[src/rtl/if_fetch_if.sv]
// Fetch-stage bundle: decode redirect, instruction-memory req/ack port and if_id head.
// Latency: none, wiring only.
// Backpressure: stall_i from the if_id register, mem_ack_i from instruction memory.
interface if_fetch_if;
   logic        jump_i;
   logic [31:0] jump_addr_i;
   logic        stall_i;
   logic        mem_req_o;
   logic [31:0] mem_addr_o;
   logic        mem_ack_i;
   logic [31:0] mem_data_i;
   logic        inst_valid_o;
   logic [31:0] pc_o;
   logic [31:0] inst_o;

   // the fetch stage itself
   modport master (
      input  jump_i, jump_addr_i, stall_i, mem_ack_i, mem_data_i,
      output mem_req_o, mem_addr_o, inst_valid_o, pc_o, inst_o
   );

   // decode, memory and if_id side
   modport slave (
      output jump_i, jump_addr_i, stall_i, mem_ack_i, mem_data_i,
      input  mem_req_o, mem_addr_o, inst_valid_o, pc_o, inst_o
   );
endinterface

[src/rtl/if_fetch.sv]
// Instruction fetch: owns the fetch PC, issues word requests, queues results in a small FIFO.
// Latency: request one cycle after reset/redirect/room; head valid one cycle after mem_ack_i.
// Backpressure: stall_i holds the head; fetch pauses while queued + outstanding fills DEPTH.
module if_fetch #(
   parameter logic [31:0] RESET_PC = 32'h0000_0000,
   parameter int          DEPTH    = 2
) (
   input  logic      clk,
   input  logic      rst,
   if_fetch_if.master io_bus
);
   localparam int AW = (DEPTH > 1) ? $clog2(DEPTH) : 1;
   localparam int CW = $clog2(DEPTH + 1);
   localparam logic [CW-1:0] DEPTH_C = CW'(DEPTH);

   // S_DROP keeps the bus request alive after a redirect but throws its data away
   typedef enum logic [1:0] {
      S_IDLE = 2'd0,
      S_WAIT = 2'd1,
      S_DROP = 2'd2
   } state_t;

   state_t        r_state;
   state_t        w_state_nxt;
   logic [31:0]   r_fetch_pc;
   logic [31:0]   r_req_addr;
   logic [CW-1:0] r_cnt;
   logic [CW-1:0] w_cnt_nxt;
   logic [AW-1:0] r_rd_ptr;
   logic [AW-1:0] r_wr_ptr;
   logic [31:0]   r_pc_mem   [DEPTH];
   logic [31:0]   r_inst_mem [DEPTH];
   logic          w_pop;
   logic          w_push;
   logic          w_room;
   logic          w_issue;

   // FIFO occupancy bookkeeping; a redirect blocks both push and pop
   always_comb begin
      w_pop     = (r_cnt != '0) & ~io_bus.stall_i & ~io_bus.jump_i;
      w_push    = (r_state == S_WAIT) & io_bus.mem_ack_i & ~io_bus.jump_i;
      w_cnt_nxt = r_cnt + CW'(w_push) - CW'(w_pop);
      w_room    = (w_cnt_nxt < DEPTH_C);
   end

   // next state and request issue; room is judged on next-cycle occupancy
   always_comb begin
      w_state_nxt = r_state;
      w_issue     = 1'b0;
      if (io_bus.jump_i) begin
         if (r_state != S_IDLE) begin
            w_state_nxt = io_bus.mem_ack_i ? S_IDLE : S_DROP;
         end
      end else begin
         case (r_state)
            S_IDLE: begin
               if (w_room) begin
                  w_state_nxt = S_WAIT;
                  w_issue     = 1'b1;
               end
            end
            S_WAIT: begin
               if (io_bus.mem_ack_i) begin
                  if (w_room) begin
                     w_issue = 1'b1;
                  end else begin
                     w_state_nxt = S_IDLE;
                  end
               end
            end
            S_DROP: begin
               if (io_bus.mem_ack_i) begin
                  w_state_nxt = S_IDLE;
               end
            end
            default: w_state_nxt = S_IDLE;
         endcase
      end
   end

   // control state: FSM, fetch PC, request address, FIFO count and pointers
   always_ff @(posedge clk) begin
      if (!rst) begin
         r_state    <= S_IDLE;
         r_fetch_pc <= RESET_PC;
         r_req_addr <= '0;
         r_cnt      <= '0;
         r_rd_ptr   <= '0;
         r_wr_ptr   <= '0;
      end else begin
         r_state <= w_state_nxt;
         if (io_bus.jump_i) begin
            r_cnt      <= '0;
            r_rd_ptr   <= '0;
            r_wr_ptr   <= '0;
            r_fetch_pc <= io_bus.jump_addr_i & 32'hFFFF_FFFC;
         end else begin
            r_cnt <= w_cnt_nxt;
            if (w_push) begin
               r_wr_ptr <= r_wr_ptr + AW'(1);
            end
            if (w_pop) begin
               r_rd_ptr <= r_rd_ptr + AW'(1);
            end
            if (w_issue) begin
               r_req_addr <= r_fetch_pc;
               r_fetch_pc <= r_fetch_pc + 32'd4;
            end
         end
      end
   end

   // FIFO storage; contents are meaningless unless covered by r_cnt, so no reset
   always_ff @(posedge clk) begin
      if (w_push) begin
         r_pc_mem[r_wr_ptr]   <= r_req_addr;
         r_inst_mem[r_wr_ptr] <= io_bus.mem_data_i;
      end
   end

   assign io_bus.mem_req_o    = (r_state != S_IDLE);
   assign io_bus.mem_addr_o   = (r_state != S_IDLE) ? r_req_addr : 32'h0;
   assign io_bus.inst_valid_o = (r_cnt != '0);
   assign io_bus.pc_o         = (r_cnt != '0) ? r_pc_mem[r_rd_ptr]   : 32'h0;
   assign io_bus.inst_o       = (r_cnt != '0) ? r_inst_mem[r_rd_ptr] : 32'h0;
endmodule

[src/flat_wrapper.sv]
// flat-port wrapper written by rule: the top's interface ports become plain ports
module if_fetch_flat 
#(
   parameter logic [31:0] RESET_PC = 32'h0000_0000,
   parameter int          DEPTH    = 2
)
  (clk, rst, io_bus_jump_i, io_bus_jump_addr_i, io_bus_stall_i, io_bus_mem_ack_i, io_bus_mem_data_i, io_bus_mem_req_o, io_bus_mem_addr_o, io_bus_inst_valid_o, io_bus_pc_o, io_bus_inst_o);
  if_fetch_if io_bus_i ();
  input  logic clk;
  input  logic rst;
  input wire logic [$bits(io_bus_i.jump_i)-1:0] io_bus_jump_i;
  input wire logic [$bits(io_bus_i.jump_addr_i)-1:0] io_bus_jump_addr_i;
  input wire logic [$bits(io_bus_i.stall_i)-1:0] io_bus_stall_i;
  input wire logic [$bits(io_bus_i.mem_ack_i)-1:0] io_bus_mem_ack_i;
  input wire logic [$bits(io_bus_i.mem_data_i)-1:0] io_bus_mem_data_i;
  output wire logic [$bits(io_bus_i.mem_req_o)-1:0] io_bus_mem_req_o;
  output wire logic [$bits(io_bus_i.mem_addr_o)-1:0] io_bus_mem_addr_o;
  output wire logic [$bits(io_bus_i.inst_valid_o)-1:0] io_bus_inst_valid_o;
  output wire logic [$bits(io_bus_i.pc_o)-1:0] io_bus_pc_o;
  output wire logic [$bits(io_bus_i.inst_o)-1:0] io_bus_inst_o;
  assign io_bus_i.jump_i = io_bus_jump_i;
  assign io_bus_i.jump_addr_i = io_bus_jump_addr_i;
  assign io_bus_i.stall_i = io_bus_stall_i;
  assign io_bus_i.mem_ack_i = io_bus_mem_ack_i;
  assign io_bus_i.mem_data_i = io_bus_mem_data_i;
  assign io_bus_mem_req_o = io_bus_i.mem_req_o;
  assign io_bus_mem_addr_o = io_bus_i.mem_addr_o;
  assign io_bus_inst_valid_o = io_bus_i.inst_valid_o;
  assign io_bus_pc_o = io_bus_i.pc_o;
  assign io_bus_inst_o = io_bus_i.inst_o;
  if_fetch #(.RESET_PC(RESET_PC), .DEPTH(DEPTH)) u_core (.clk(clk), .rst(rst), .io_bus(io_bus_i));
endmodule
[config.mk]
export PLATFORM = asap7
export DESIGN_NAME = if_fetch_flat
export DESIGN_NICKNAME = d
export VERILOG_FILES = /design/src/rtl/if_fetch_if.sv /design/src/rtl/if_fetch.sv /design/src/flat_wrapper.sv
export SDC_FILE = /design/constraint.sdc
export NUM_CORES = 1
export LEC_CHECK = 0
export ABC_AREA = 0
export CAP_MARGIN = 20
export CORE_MARGIN = 1
export CORE_UTILIZATION = 49
export CORNER = TC
export CTS_CLUSTER_SIZE = 16
export DETAILED_ROUTE_END_ITERATION = 6
export DONT_BUFFER_PORTS = 1
export MAX_ROUTING_LAYER = M5
export PLACE_DENSITY = 0.66
export SYNTH_ARGS = -nofsm -noshare
export SYNTH_HDL_FRONTEND = slang
export SYNTH_SLANG_ARGS = --single-unit
[constraint.sdc]
# times in ps, capacitances in fF
create_clock -name clk -period 560 [get_ports clk]
set_input_delay 56 -clock clk [delete_from_list [all_inputs] [get_ports clk]]
set_output_delay 56 -clock clk [all_outputs]
set_load 2 [all_outputs]
[asap7_excerpts/config.mk]
# Some lines of asap7/config.mk
# A value set with ?= is a default, which the design's own settings replace.
export DONT_USE_CELLS          = *x1p*_ASAP7* *xp*_ASAP7*
export DONT_USE_CELLS          += SDF* ICG*
export PLACE_DENSITY ?= 0.60
export MIN_ROUTING_LAYER       ?= M2
export MIN_CLK_ROUTING_LAYER   ?= M4
export MAX_ROUTING_LAYER       ?= M7
[asap7_excerpts/tech.lef]
# Some lines of asap7/lef/asap7_tech_1x_201209.lef
LAYER M1
  TYPE ROUTING ;
  DIRECTION VERTICAL ;
  PITCH 0.036 ;
  WIDTH 0.018 ;
END M1
LAYER M2
  TYPE ROUTING ;
  DIRECTION HORIZONTAL ;
  WIDTH 0.018 ;
  PITCH 0.045 0.036 ;
END M2
LAYER M3
  TYPE ROUTING ;
  DIRECTION VERTICAL ;
  PITCH 0.036 ;
  WIDTH 0.018 ;
END M3
LAYER M4
  TYPE ROUTING ;
  DIRECTION HORIZONTAL ;
  PITCH 0.048 ;
  WIDTH 0.024 ;
END M4
LAYER M5
  TYPE ROUTING ;
  DIRECTION VERTICAL ;
  PITCH 0.048 ;
  WIDTH 0.024 ;
END M5
LAYER M6
  TYPE ROUTING ;
  DIRECTION HORIZONTAL ;
  PITCH 0.064 ;
  WIDTH 0.032 ;
END M6
LAYER M7
  TYPE ROUTING ;
  DIRECTION VERTICAL ;
  PITCH 0.064 ;
  WIDTH 0.032 ;
  TYPE ROUTING ;
  DIRECTION VERTICAL ;
END M7
# Some lines of asap7/lef/asap7sc7p5t_28_R_1x_220121a.lef
SITE asap7sc7p5t
  CLASS CORE ;
  SIZE 0.054 BY 0.270 ;
END asap7sc7p5t
[asap7_excerpts/setRC.tcl]
# Some lines of asap7/setRC.tcl
# Resistance in kohm and capacitance in fF, per um of wire. Final timing uses extracted values instead.
set_layer_rc -layer M2 -resistance 4.62311E-02 -capacitance 1.84542E-01
set_layer_rc -layer M3 -resistance 3.63251E-02 -capacitance 1.53955E-01
set_layer_rc -layer M4 -resistance 2.03083E-02 -capacitance 1.89434E-01
set_layer_rc -layer M5 -resistance 1.93005E-02 -capacitance 1.71593E-01
set_layer_rc -layer M6 -resistance 1.18619E-02 -capacitance 1.76146E-01
set_layer_rc -layer M7 -resistance 1.25311E-02 -capacitance 1.47030E-01
set_wire_rc -signal -resistance 3.23151E-02 -capacitance 1.73323E-01
set_wire_rc -clock -resistance 5.13971E-02 -capacitance 1.44549E-01
[asap7_excerpts/cells.lib]
/* An excerpt, not the whole library; the values are those that the flow read. It holds, for a
   selection of cell families, the type with the most instances after synthesis of the first run.
   Some cells of the worst setup path after layout of the first run are included. Delay tables are
   given for some arcs of that path, cut to the rows and columns near its slews and loads. Units and
   nominal conditions, the same in each file, are given once. Everything else is left out. */
/* asap7/lib/NLDM/asap7sc7p5t_INVBUF_RVT_TT_nldm_220122.lib.gz */
library (asap7sc7p5t_INVBUF_RVT_TT_nldm_211120) {
  delay_model : table_lookup;
  capacitive_load_unit (1,ff);
  leakage_power_unit : "1pW";
  time_unit : "1ps";
  voltage_unit : "1V";
  input_threshold_pct_fall : 50;
  input_threshold_pct_rise : 50;
  nom_temperature : 25;
  nom_voltage : 0.7;
  output_threshold_pct_fall : 50;
  output_threshold_pct_rise : 50;
  slew_lower_threshold_pct_fall : 10;
  slew_lower_threshold_pct_rise : 10;
  slew_upper_threshold_pct_fall : 90;
  slew_upper_threshold_pct_rise : 90;
  operating_conditions (PVT_0P7V_25C) {
    process : 1;
    temperature : 25;
    voltage : 0.7;
  }
  lu_table_template (delay_template_7x7_x1) {
    variable_1 : input_net_transition;
    variable_2 : total_output_net_capacitance;
  }
  cell (BUFx10_ASAP7_75t_R) {
    area : 0.20412;
    pin (Y) {
      direction : output;
      function : "A";
      timing () {
        related_pin : "A";
        timing_sense : positive_unate;
        timing_type : combinational;
        cell_fall (delay_template_7x7_x1) {
          index_1 ("40, 80, 160, 320");
          index_2 ("23.04, 46.08, 92.16");
          values ( \
            "42.0433, 50.4936, 66.3514", \
            "53.2207, 61.8474, 77.7196", \
            "68.6556, 77.7016, 93.6286", \
            "89.6327, 99.3516, 115.726" \
          );
        }
      }
    }
    pin (A) {
      direction : input;
      capacitance : 1.20694;
    }
  }
  cell (INVx1_ASAP7_75t_R) {
    area : 0.04374;
    leakage_power () {
      value : 51.1588;
    }
    pin (Y) {
      direction : output;
      function : "!A";
    }
    pin (A) {
      direction : input;
      capacitance : 0.619928;
    }
  }
}
/* asap7/lib/NLDM/asap7sc7p5t_OA_RVT_TT_nldm_211120.lib.gz */
library (asap7sc7p5t_OA_RVT_TT_nldm_211120) {
  lu_table_template (delay_template_7x7_x1) {
    variable_1 : input_net_transition;
    variable_2 : total_output_net_capacitance;
  }
  cell (OA211x2_ASAP7_75t_R) {
    area : 0.11664;
    pin (Y) {
      direction : output;
      function : "(A1 * B * C) + (A2 * B * C)";
      timing () {
        related_pin : "A2";
        timing_sense : positive_unate;
        timing_type : combinational;
        cell_fall (delay_template_7x7_x1) {
          index_1 ("80, 160, 320");
          index_2 ("1.44, 2.88, 5.76");
          values ( \
            "53.2941, 57.3994, 63.9327", \
            "68.507, 72.948, 79.8174", \
            "90.3945, 95.163, 102.684" \
          );
        }
      }
    }
    pin (A1) {
      direction : input;
      capacitance : 0.488092;
    }
    pin (A2) {
      direction : input;
      capacitance : 0.516908;
    }
    pin (B) {
      direction : input;
      capacitance : 0.393812;
    }
    pin (C) {
      direction : input;
      capacitance : 0.404454;
    }
  }
}
/* asap7/lib/NLDM/asap7sc7p5t_SEQ_RVT_TT_nldm_220123.lib */
library (asap7sc7p5t_SEQ_RVT_TT_nldm_220123) {
  lu_table_template (delay_template_7x7) {
    variable_1 : input_net_transition;
    variable_2 : total_output_net_capacitance;
  }
  cell (DFFHQNx1_ASAP7_75t_R) {
    area : 0.2916;
    leakage_power () {
      value : 229.737;
    }
    pin (QN) {
      direction : output;
      function : "IQN";
    }
    pin (CLK) {
      direction : input;
      capacitance : 0.474736;
    }
    pin (D) {
      direction : input;
      capacitance : 0.558822;
    }
    ff (IQN,IQNN) {
      clocked_on : "CLK";
      next_state : "!D";
    }
  }
  cell (DFFHQNx3_ASAP7_75t_R) {
    area : 0.32076;
    pin (QN) {
      direction : output;
      function : "IQN";
      timing () {
        related_pin : "CLK";
        timing_sense : non_unate;
        timing_type : rising_edge;
        cell_fall (delay_template_7x7) {
          index_1 ("5, 10, 20");
          index_2 ("11.52, 23.04, 46.08, 92.16");
          values ( \
            "90.3344, 107.964, 136.985, 189.177", \
            "92.085, 109.699, 138.738, 190.93", \
            "95.4134, 113.024, 142.064, 194.257" \
          );
        }
      }
    }
    pin (CLK) {
      direction : input;
      capacitance : 0.475262;
    }
    pin (D) {
      direction : input;
      capacitance : 0.55868;
    }
    ff (IQN,IQNN) {
      clocked_on : "CLK";
      next_state : "!D";
    }
  }
}
/* asap7/lib/NLDM/asap7sc7p5t_SIMPLE_RVT_TT_nldm_211120.lib.gz */
library (asap7sc7p5t_SIMPLE_RVT_TT_nldm_211120) {
  cell (NAND2x1_ASAP7_75t_R) {
    area : 0.08748;
    leakage_power () {
      value : 91.2355;
    }
    pin (Y) {
      direction : output;
      function : "(!A) + (!B)";
    }
    pin (A) {
      direction : input;
      capacitance : 0.990183;
    }
    pin (B) {
      direction : input;
      capacitance : 0.990331;
    }
  }
}
== Cells and area after synthesis of the first run, for the excerpt's cell types ==
{| class="wikitable"
|+ Cells by type
! cell type !! number !! total area (µm²)
|-
| DFFHQNx1 || 191 || 55.696
|-
| NAND2x1 || 128 || 11.197
|-
| INVx1 || 109 || 4.768
|-
| OA211x2 || 93 || 10.848
|-
| types not in the excerpt (21) || 504 || 47.268
|-
| all cells || 1025 || 129.777
|}

== Worst setup path after layout of the first run, arc by arc ==
Loads are pin plus wire capacitance. Wire resistance can move a delay away from a plain table lookup.

* Kind: register to output
* Launch clock arrival: 83.8 ps

{| class="wikitable"
|+ Arcs
! cell type !! pins !! transitions !! wire delay to the input (ps) !! input slew (ps) !! load (fF) !! cell delay (ps) !! arrival at the output (ps)
|-
| DFFHQNx3 || CLK->QN || rise->fall || 0.0 || 18.0 || 34.76 || 120.7 || 204.5
|-
| BUFx10 || A->Y || fall->fall || 1.0 || 117.0 || 76.00 || 60.3 || 265.8
|-
| OA211x2 || A2->Y || fall->fall || 62.8 || 201.7 || 2.63 || 77.8 || 406.4
|}

* Arrival: 406.9 ps
* Required time: 504.0 ps
* Setup slack: 97.1 ps

==> metrics.md, run 1 <==
| Metric | Value |
|---|---|
| Largest cells by area after synthesis | `DFFHQNx1 (43%), NAND2x1 (8.6%), OA211x2 (8.4%)` |
| Maxcap violations | `0` |
| Ant diodes | `0` |
| FF-to-FF setup slack | `between 90 and 100 ps` |
| Starting Density | `between 50% and 60%` |
| Post-synthesis cell count | `approximately 1,000` |
| Die H | `18.3 um` |
| Slew @ Worst Pin | `about 220 ps` |
| Min-Delay Path Class | `in -> reg` |
| Asr flop ratio synth | `0%` |
| H-Tree Depth | `4` |
| DRT iter0 DRCs | `209` |
| Placed cell count | `approximately 1,100` |
| Distinct cell type count after synthesis | `25` |
| Min cycle time layout | `between 400 and 500 ps` |
| RSZ-0062 raised after global routing | `no` |
| Design Area, Final | `between 100 and 150 um2` |
| Grt M3 use | `a little under a fifth` |
| Clock share of power | `a little over a third` |
| Final Hold Fails | `0` |
| Seq cells post-synth | `~190` |
| Ys Warns | `1` |
| Hpwl dp | `1690 um` |
| Critical path endpoint | `io_bus_inst_o[19]` |
| Root Driver | `BUFx4` |
| R2R cell count | `9` |
| Clock-pin slew on the worst setup and hold paths | `between 20 and 25 ps` |
| Sw Share | `between 20% and 30%` |
| Total CTS buffers | `17` |
| Power per Cell Area | `around 7300 nW/um2` |
| Register area share after synthesis | `42.9%` |
| Placeable Area | `258 um2` |
| IO buf count | `0` |
| Vias per cell | `about 7.3` |
| Startpoint types | `flop` |
| Slew Limit Fails | `0` |
| Setup Fix Bufs, Post-CTS | `0` |
| CTS tree | `done` |
| Cell taking the most area after synthesis | `DFFHQNx1` |
| Total negative slack | `0 ps` |
| Hold slack | `a little over 7 ps` |
| Clock insertion delay at the later pin of the skew report | `approximately 86 ps` |
| Die width | `approximately 18 um` |
| Status | `finished clean` |
| Critical Path Sink Type | `primary output` |
| Resize count post-CTS | `0` |
| Gpl congestion | `0.567` |
| Worst Skew | `6.88 ps` |
| Detailed Routing Iterations Pass 1 | `4` |
| Area added between synthesis and finish | `11.3%` |
| Tcrit/Tclk final | `82.7%` |
| Synth top area share | `a little over two fifths` |
| Mapped cell area | `roughly 130 um2` |
| Critical path arrival | `between 400 and 500 ps` |
| Residual DRC count | `0` |
| Max-slew headroom | `around 31%` |
| Cell Count, Final, Fillers Out | `~1,200` |
| First-pass GRT wire length | `4120 um` |
| M3 WL | `between 1000 and 1500 um` |
| Hold Path Depth | `2` |
| Clk sinks | `about 190` |
| Share of layout cells above drive strength 1 | `36.2%` |
| Layout net count | `1,169` |
| Critical Path Fanout Max | `86` |
| Largest net degree at the start of global routing | `87` |
| GRT overflow | `0` |
| Area after DPL | `about 130 um2` |
| Commonest non-fill, non-tap cell in the layout | `DFFHQNx1` |
| M2 Usage GRT | `~22%` |
| Rows | `59` |
| WL M2 | `1140 um` |
| Achievable frequency | `2160 MHz` |
| Crit path kind | `reg -> out` |
| Top FF cell, synth | `DFFHQNx1` |
| Maximum clock insertion buffer count | `2` |
| Peak VDD IR | `about 3400 uV` |
| Synthesized area per cell | `0.127 um2` |
| Vias in the first global route | `8,068` |
| WL per Instance | `~2.1 um` |
| Post-route antenna net violation count | `0` |
| Overall global routing resource usage | `between 10% and 20%` |
| RR Endpoint | `u_core.r_inst_mem[0][13]` |
| M4 wire length | `approximately 200 um` |
| Ports | `around 170` |
| Post-Route WL | `roughly 2600 um` |
| Hold_sp | `io_bus_jump_addr_i[6]` |
| Grt peak-use layer | `M2` |
| Psw | `~0.00027 W` |
| Vias | `8,925` |
| Most frequent cells in the layout | `DFFHQNx1 (190), NAND2x1 (128), BUFx2 (126)` |
| Combinational Power Share | `around 16%` |
| Internal power | `slightly below 0.0008 W` |
| Die Area | `around 330 um2` |
| Endpoints failing setup | `0` |
| Critical Path RT | `between 500 and 600 ps` |
| Reg2reg start | `u_core.r_state[1]` |
| GR M4 Demand/Resource | `around 3.2%` |
| Static Leak | `~130 nW` |
| Reg power frac | `between 40% and 50%` |
[power groups by stage]
| stage | clock network, W | registers [W] | logic [W] |
|---|---|---|---|
| floorplan | 0 | 0.000534 | 0.000129 |
| global placement | 0 | 0.000539 | 0.000131 |
| detailed placement | 0 | 0.000539 | 0.000132 |
| CTS | 0.000373 | 0.000525 | 0.000163 |
| global route | 0.000386 | 0.000527 | 0.000173 |
| finish | 0.000370 | 0.000525 | 0.000164 |
[worst min-delay path by stage]
stage	to	slack, ps
5_1_grt	u_core.r_inst_mem[1][7]	0.5
3_5_place_dp	u_core.r_pc_mem[0][16]	55
6_report	u_core.r_fetch_pc[6]	7
2_1_floorplan	u_core.r_pc_mem[0][15]	54
3_3_place_gp	u_core.r_pc_mem[0][20]	55
4_1_cts	u_core.r_fetch_pc[19]	0.3
[kinds of logic after synthesis]
group                     Yosys count  synth area share, %
xor gates and xnor gates            6                0.753
DFF                               191                 42.9
and+or+nand+nor                   321                 21.9
other                               1               0.0337
AOI/OAI and AO/OA                 316                 26.2
buffers and inverters             190                 8.22
[critical path: stages, from the launching register on]
cell and delay [ps]:
DFFHQNx3 121, BUFx10 60, OA211x2 78
[synth_stat cells (21+ instances only)]
cell type,count
AND2x2,51
AND3x1,24
AO21x1,74
AO32x1,21
AOI21x1,27
BUFx2,81
DFFHQNx1,191
INVx1,109
NAND2x1,128
NOR2x1,79
OA211x2,93
OA21x2,81
OR3x1,21
[registers in the layout, summed over array words and instances, names as in the netlist, named ones only]
register and count:
u_core.r_req_addr 30, u_core.r_wr_ptr 1, u_core.r_state 2, u_core.r_fetch_pc 30, u_core.r_cnt 2, u_core.r_pc_mem 60
u_core.r_inst_mem 64, u_core.r_rd_ptr 1
[final cells by class]
class	instances	area [um2]
flip-flops and latches	191	55.7
fillers	1378	114
multi-input cells	643	63.4
tie cells	4	0.175
clock inverters	8	1.56
repair buffers	134	10.1
inverters	109	4.77
well taps	118	3.44
clock buffers	24	5.23
[metal layers]
layer | vias to the layer above | share of wire (%)
M7 | - | 0
M6 | 0 | 0
M5 | 0 | 2.3
M4 | 82 | 7.7
M3 | 393 | 47
M2 | 4868 | 43
M1 | 3582 | -
[per-stage QoR]
| step | utilization (%) | worst slack (ps) | total power, W |
|---|---|---|---|
| 2_1_floorplan | - | 169 | 0.000663 |
| 3_3_place_gp | 49.8 | 142 | 0.000669 |
| 3_5_place_dp | 49.8 | 140 | 0.000671 |
| 4_1_cts | 55.9 | 115 | 0.00106 |
| 5_1_grt | 56.0 | 82.9 | 0.00109 |
| 6_report | 56.0 | 97.1 | 0.00106 |
[repair_timing]
item	CTS	global route
hold buffers	121	3
setup endpoints to repair	0	0
hold endpoints to repair	123	4
(Power assumes the default switching activity.)
==> run 2, diff against run 1 <==
--- a/config.mk
+++ b/config.mk
@@ -5,7 +5,7 @@
 export SDC_FILE = /design/constraint.sdc
 export NUM_CORES = 1
 export LEC_CHECK = 0
-export ABC_AREA = 0
+export ABC_AREA = 1
 export CAP_MARGIN = 20
 export CORE_MARGIN = 1
 export CORE_UTILIZATION = 49
@@ -14,7 +14,7 @@
 export DETAILED_ROUTE_END_ITERATION = 6
 export DONT_BUFFER_PORTS = 1
 export MAX_ROUTING_LAYER = M5
-export PLACE_DENSITY = 0.66
+export PLACE_DENSITY = 0.69
 export SYNTH_ARGS = -nofsm -noshare
 export SYNTH_HDL_FRONTEND = slang
 export SYNTH_SLANG_ARGS = --single-unit
==> constraint.sdc (replaced) <==
# times in ps, capacitances in fF
create_clock -name clk -period 384 [get_ports clk]
set_input_delay 38.4 -clock clk [delete_from_list [all_inputs] [get_ports clk]]
set_output_delay 38.4 -clock clk [all_outputs]
set_load 2 [all_outputs]
==> metrics.md, run 2 <==
| Metric | Value |
|---|---|
| Ant diodes | `0` |
| CTS tree | `done` |
| Clock insertion delay at the later pin of the skew report | `between 80 and 90 ps` |
| GRT overflow | `0` |
| Register area share after synthesis | `between 30% and 40%` |
| Max reg flops | `64` |
| Clock share of power | `between 30% and 40%` |
| First-pass GRT wire length | `around 4600 um` |
| Hold Path Depth | `5` |
| Sw Share | `around 25%` |
| Total power | `roughly 0.0016 W` |
| IO buf count | `0` |
| Dpl ws | `approximately 36 ps` |
| Startpoint types | `flop` |
| Residual DRC count | `0` |
| Min cycle time layout | `379 ps` |
| Static Leak | `~150 nW` |
| Combinational Power Share | `16.6%` |
| R2R cell count | `9` |
| FF-to-FF setup slack | `between 4 and 5 ps` |
| Reg power frac | `between 40% and 50%` |
| Design Area, Final | `168 um2` |
| Root Driver | `BUFx4` |
| Asr flop ratio synth | `0%` |
| Psw | `a little over 0.0004 W` |
| Die width | `between 15 and 20 um` |
| Largest net degree at the start of global routing | `68` |
| Critical Path Sink Type | `flop` |
| Post-Route WL | `2930 um` |
| Status | `finished clean` |
| Area added between synthesis and finish | `14.9%` |
| Maximum clock insertion buffer count | `2` |
| Slew Limit Fails | `0` |
| Distinct cell type count after synthesis | `34` |
| Clock-pin slew on the worst setup and hold paths | `between 15 and 20 ps` |
| Top reg by flops | `u_core.r_inst_mem` |
| Largest cells by area after synthesis | `DFFHQNx1 (38%), NAND2x1 (10%), NOR2x1 (8.1%)` |
| Slew @ Worst Pin | `182 ps` |
| Hpwl dp | `~1900 um` |
| Most frequent cells in the layout | `BUFx2 (216), DFFHQNx1 (190), NAND2x1 (173)` |
| Synth top area share | `38.1%` |
| Worst Skew | `between 6 and 7 ps` |
| Ys Warns | `1` |
| Peak VDD IR | `approximately 3700 uV` |
| Total CTS buffers | `17` |
| Hold_sp | `io_bus_jump_addr_i[4]` |
| Detailed Routing Iterations Pass 1 | `4` |
| RR Endpoint | `u_core.r_inst_mem[0][0]` |
| Tcrit/Tclk final | `98.8%` |
| Post-route antenna net violation count | `0` |
| Overall global routing resource usage | `between 10% and 20%` |
| Count leader, synth | `DFFHQNx1` |
| Endpoints failing setup | `0` |
| Gpl congestion | `around 0.56` |
| Vias | `9,974` |
| Total negative slack | `0 ps` |
| DRT iter0 DRCs | `around 270` |
| H-Tree Depth | `4` |
| Commonest non-fill, non-tap cell in the layout | `BUFx2` |
| Die Area | `371 um2` |
| Die H | `about 19 um` |
| Fill cells | `between 1,500 and 2,000` |
| Seq cells post-synth | `between 150 and 200` |
| Critical Path RT | `between 400 and 500 ps` |
| Power per Cell Area | `between 9000 and 10,000 nW/um2` |
| Achievable frequency | `2640 MHz` |
| Rows | `63` |
| Min-Delay Endpoint | `u_core.r_fetch_pc[4]` |
| Sequential Area | `approximately 56 um2` |
| Top FF cell, synth | `DFFHQNx1` |
| Final Hold Fails | `0` |
| WL per Instance | `2.00 um` |
| Starting Density | `approximately 50%` |
| Post-synthesis cell count | `1,154` |
| Critical Path Fanout Max | `67` |
| Reg2reg start | `u_core.r_state[1]` |
| Setup Fix Bufs, Post-CTS | `0` |
| Multi-input gate area | `about 78 um2` |
| RSZ-0062 raised after global routing | `no` |
| Area after DPL | `between 100 and 150 um2` |
| Vias in the first global route | `around 9,600` |
| Placeable Area | `293 um2` |
| Maxcap violations | `0` |
| Clk sinks | `between 150 and 200` |
| Critical path arrival | `between 400 and 500 ps` |
| Ports | `between 150 and 200` |
| Share of layout cells above drive strength 1 | `33.6%` |
| Mapped cell area | `around 150 um2` |
| Layout net count | `around 1,400` |
| Max-slew headroom | `between 40% and 50%` |
| Crit path kind | `reg -> reg` |
| Min-Delay Path Class | `in -> reg` |
| Setup ws final | `about 4.6 ps` |
| Synthesized area per cell | `0.127 um2` |
| Vias per cell | `between 6 and 7` |
| Cell taking the most area after synthesis | `DFFHQNx1` |
| Commonest cells in the synthesized netlist | `DFFHQNx1 (191), NAND2x1 (173), NOR2x1 (136), INVx1 (111), AOI21x1 (95)` |
| Internal power | `around 0.0012 W` |
| Largest registers | `u_core.r_inst_mem: 64 flops, u_core.r_pc_mem: 60 flops` |
[run 2: changes by cell type after synthesis, sizes merged, moves of 15 or more]
cell,delta
AND2,-28
AND3,-18
AO21,+18
AO32,-21
AOI21,+68
NAND2,+46
NAND3,+37
NOR2,+59
OA21,-15
OA211,-30
OAI21,+32
OR3,-21
XOR2,+15
[run 2: final cells by class]
| type | count | share of cell area (%) |
|---|---|---|
| multi-input combinational | 761 | 46.4 |
| sequential | 191 | 33.2 |
| timing repair buffer | 233 | 10.7 |
| clock buffer | 32 | 4.30 |
| inverter | 114 | 3.06 |
| tap | 126 | 2.19 |
| tie | 4 | 0.104 |
[run 2: power groups by stage]
stage	clock network, W	logic (W)	registers (W)
finish	0.000611	0.000274	0.000760
global route	0.000634	0.000287	0.000763
CTS	0.000618	0.000271	0.000760
detailed placement	0	0.000223	0.000780
global placement	0	0.000220	0.000780
floorplan	0	0.000221	0.000771
[run 2: critical path: stages, from the launching register on]
cell and delay (ps):
DFFHQNx1 63, INVx2 20, NOR2x2 19, NAND3x2 32, INVx3 11, BUFx4 47, NAND2x1 28, BUFx10 39
OA21x2 43, BUFx2 19
[run 2: worst max path at each step]
stage                    startpoint                       end  slack, ps  cells after the start
2_1_floorplan  u_core.r_fetch_pc[2]     u_core.r_fetch_pc[11]        109                      7
3_3_place_gp      u_core.r_state[0]  u_core.r_inst_mem[0][29]         39                      7
3_5_place_dp      u_core.r_state[0]  u_core.r_inst_mem[0][21]         36                      7
4_1_cts           u_core.r_state[1]   u_core.r_inst_mem[0][4]         13                      9
5_1_grt           u_core.r_state[1]   u_core.r_inst_mem[0][0]          2                      9
6_report          u_core.r_state[1]   u_core.r_inst_mem[0][0]          5                      9
[run 2: kinds of logic (layout without fill, tap and decap cells)]
| logic type | after synthesis | count (layout) | share of synthesized area, % |
|---|---|---|---|
| other cells | 1 | 4 | 0.0299 |
| fa+ha+maj | 1 | 1 | 0.0898 |
| simple gates | 385 | 385 | 25.3 |
| xor+xnor | 18 | 18 | 1.99 |
| compound gates | 357 | 357 | 26.1 |
| buf+inv | 201 | 379 | 8.47 |
| flops | 191 | 191 | 38.1 |
[run 2: repair_timing]
item	in CTS	in global routing
endpoints found under the hold margin	102	2
hold buffers	212	2
resized for setup	0	3
setup endpoints to repair	0	11
[run 2: per-layer routing]
metal  up-vias  wire length (um)  track usage (%)
M1        4072                 -                -
M2        5370              1210             22.1
M3         436              1410             19.7
M4          96               216             2.72
M5           0                93             2.50
M6           0                 0                -
M7           -                 0                -
[run 2: through the flow]
stage               hold WS [ps]  utilization [%]  instances
finish                      4.54             57.3       1461
detailed placement          41.3             49.5       1215
floorplan                   38.9                -       1157
global placement            41.4             49.5       1215
CTS                        0.140             57.3       1459
global route               0.711             57.3       1461
==> run 3, diff against run 2 <==
--- a/config.mk
+++ b/config.mk
@@ -5,7 +5,6 @@
 export SDC_FILE = /design/constraint.sdc
 export NUM_CORES = 1
 export LEC_CHECK = 0
-export ABC_AREA = 1
 export CAP_MARGIN = 20
 export CORE_MARGIN = 1
 export CORE_UTILIZATION = 49
==> metrics.md, run 3 (synthesis gave the netlist of run 1 again) <==
| Metric | Value |
|---|---|
| First-pass GRT wire length | `between 4000 and 5000 um` |
| Final Hold Fails | `0` |
| Die Area | `approximately 330 um2` |
| Cell Count, Final, Fillers Out | `roughly 1,300` |
| Power per Cell Area | `10,200 nW/um2` |
| Total CTS buffers | `17` |
| Maximum clock insertion buffer count | `2` |
| Reg power frac | `50.3%` |
| IO buf count | `0` |
| GRT overflow | `0` |
| Post-route antenna net violation count | `0` |
| Crit path kind | `reg -> reg` |
| Starting Density | `a little over 50%` |
| H-Tree Depth | `4` |
| Slew @ Worst Pin | `209 ps` |
| Achievable frequency | `between 2000 and 3000 MHz` |
| Combinational Power Share | `around 17%` |
| Worst Skew | `approximately 7.7 ps` |
| Tcrit/Tclk final | `slightly below 100%` |
| Setup Fix Bufs, Post-CTS | `0` |
| Clk sinks | `between 150 and 200` |
| Placeable Area | `about 260 um2` |
| Die H | `around 18 um` |
| Min cycle time layout | `370 ps` |
| Peak VDD IR | `4130 uV` |
| Static Leak | `approximately 130 nW` |
| Endpoints failing setup | `0` |
| Critical Path Fanout Max | `4` |
| Die width | `roughly 18 um` |
| Rows | `59` |
| Placed cell count | `1,100` |
| Critical path arrival | `about 450 ps` |
| Total negative slack | `0 ps` |
| Root Driver | `BUFx4` |
| Min-Delay Path Class | `in -> reg` |
| Vias per cell | `7.10` |
| DRT iter0 DRCs | `236` |
| Overall global routing resource usage | `approximately 12%` |
| Largest registers | `u_core.r_inst_mem: 64 flops, u_core.r_pc_mem: 60 flops` |
| Layout net count | `approximately 1,200` |
| Residual DRC count | `0` |
| Most frequent cells in the layout | `DFFHQNx1 (190), BUFx2 (168), NAND2x1 (128)` |
| Clock insertion delay at the later pin of the skew report | `~87 ps` |
| Max reg flops | `64` |
| Ant diodes | `0` |
| Sw Share | `25.7%` |
| Maxcap violations | `0` |
| Clock share of power | `between 30% and 40%` |
| CTS tree | `done` |
| Post-Route WL | `approximately 2700 um` |
| Slew Limit Fails | `0` |
| Vias in the first global route | `roughly 8,500` |
| RSZ-0062 raised after global routing | `no` |
| Top reg by flops | `u_core.r_inst_mem` |
| Psw | `0.000390 W` |
| Status | `finished clean` |
| Area added between synthesis and finish | `15.0%` |
| Critical Path Sink Type | `flop` |
| WL per Instance | `a little over 2 um` |
| Max-slew headroom | `approximately 35%` |
| Critical Path RT | `between 400 and 500 ps` |
| Gpl congestion | `0.573` |
| Ports | `roughly 170` |
| Fill cells | `roughly 1,300` |
| Startpoint types | `flop` |
| Commonest non-fill, non-tap cell in the layout | `DFFHQNx1` |
| Share of layout cells above drive strength 1 | `roughly 40%` |
| Vias | `between 9,000 and 10,000` |
| Hpwl dp | `around 1700 um` |
| Internal power | `0.00113 W` |
| Clock-pin slew on the worst setup and hold paths | `21 ps` |
| Largest net degree at the start of global routing | `91` |
| Detailed Routing Iterations Pass 1 | `4` |
run 3: changes by cell type in the layout (fill, tap and decap cells not counted), sizes merged, moves of 21 or more:
cell   before  now
OR3         0   21
NAND3      37    0
NOR2      138   79
OA211      63   93
AOI21      95   27
NAND2     174  128
OAI21      37    5
AND2       23   51
AO32        0   21
BUF       265  225
run 3: path summary, 6_finish.rpt:
check,startpoint,to,slack (ps),cells past startpoint
worst min register to register,u_core.r_pc_mem[0][9],u_core.r_pc_mem[0][9],55,1
worst min-delay path,io_bus_mem_ack_i,u_core.r_req_addr[9],6,3
worst max-delay path,u_core.r_fetch_pc[5],u_core.r_fetch_pc[28],14,7
worst max register to register,u_core.r_fetch_pc[5],u_core.r_fetch_pc[28],14,7
run 3: through the flow:
| step | total power [W] | instance area, um2 | setup WS, ps | hold slack (ps) | utilization, % |
|---|---|---|---|---|---|
| after floorplan | 0.000967 | 130 | 5.50 | 46.6 | - |
| after global placement | 0.000982 | 131 | 19.6 | 45.8 | 50.7 |
| after detailed placement | 0.000985 | 131 | 18.4 | 45.7 | 50.7 |
| after CTS | 0.00152 | 149 | 12.3 | 1.37 | 57.8 |
| after global routing | 0.00156 | 149 | 6.41 | 0.00833 | 57.8 |
| final | 0.00152 | 149 | 14.3 | 5.69 | 57.8 |
run 3: layout make-up:
cell class,instances,area [um2],area share (%)
repair buffers,203,15.7,10.5
well taps,118,3.44,2.31
clock inverters,8,1.18,0.792
inverters,109,4.77,3.20
multi-input cells,643,63.4,42.5
flip-flops and latches,191,55.7,37.3
clock buffers,22,4.77,3.20
tie cells,4,0.175,0.117
run 3: metal layers:
metal	part of all wire (%)	vias to the layer above	wire length [um]	GRT usage, %
M1	-	3718	-	-
M2	42	4972	1130	23.2
M7	0	-	0	-
M6	0	0	0	-
M5	2.2	0	60	1.90
M3	47	441	1260	18.6
M4	8.2	90	220	3.08
run 3: worst max-delay path, stage by stage, from the launching register on:
cell	delay [ps]
DFFHQNx1	56
OR5x1	58
OR3x1	44
OR4x1	49
OR5x1	52
OR5x1	54
XNOR2x1	26
AO21x2	24
run 3: repair_timing:
item                       CTS  global route
setup endpoints to repair    0             3
hold endpoints to repair   131             1
hold buffers               167             1
gates resized for setup      0             1
run 3: power by group through the flow:
stage	Combinational [W]	Sequential, W	Clock, W
floorplan	0.000189	0.000779	0
global placement	0.000200	0.000783	0
detailed placement	0.000202	0.000783	0
CTS	0.000256	0.000763	0.000503
global route	0.000272	0.000766	0.000519
finish	0.000258	0.000762	0.000496
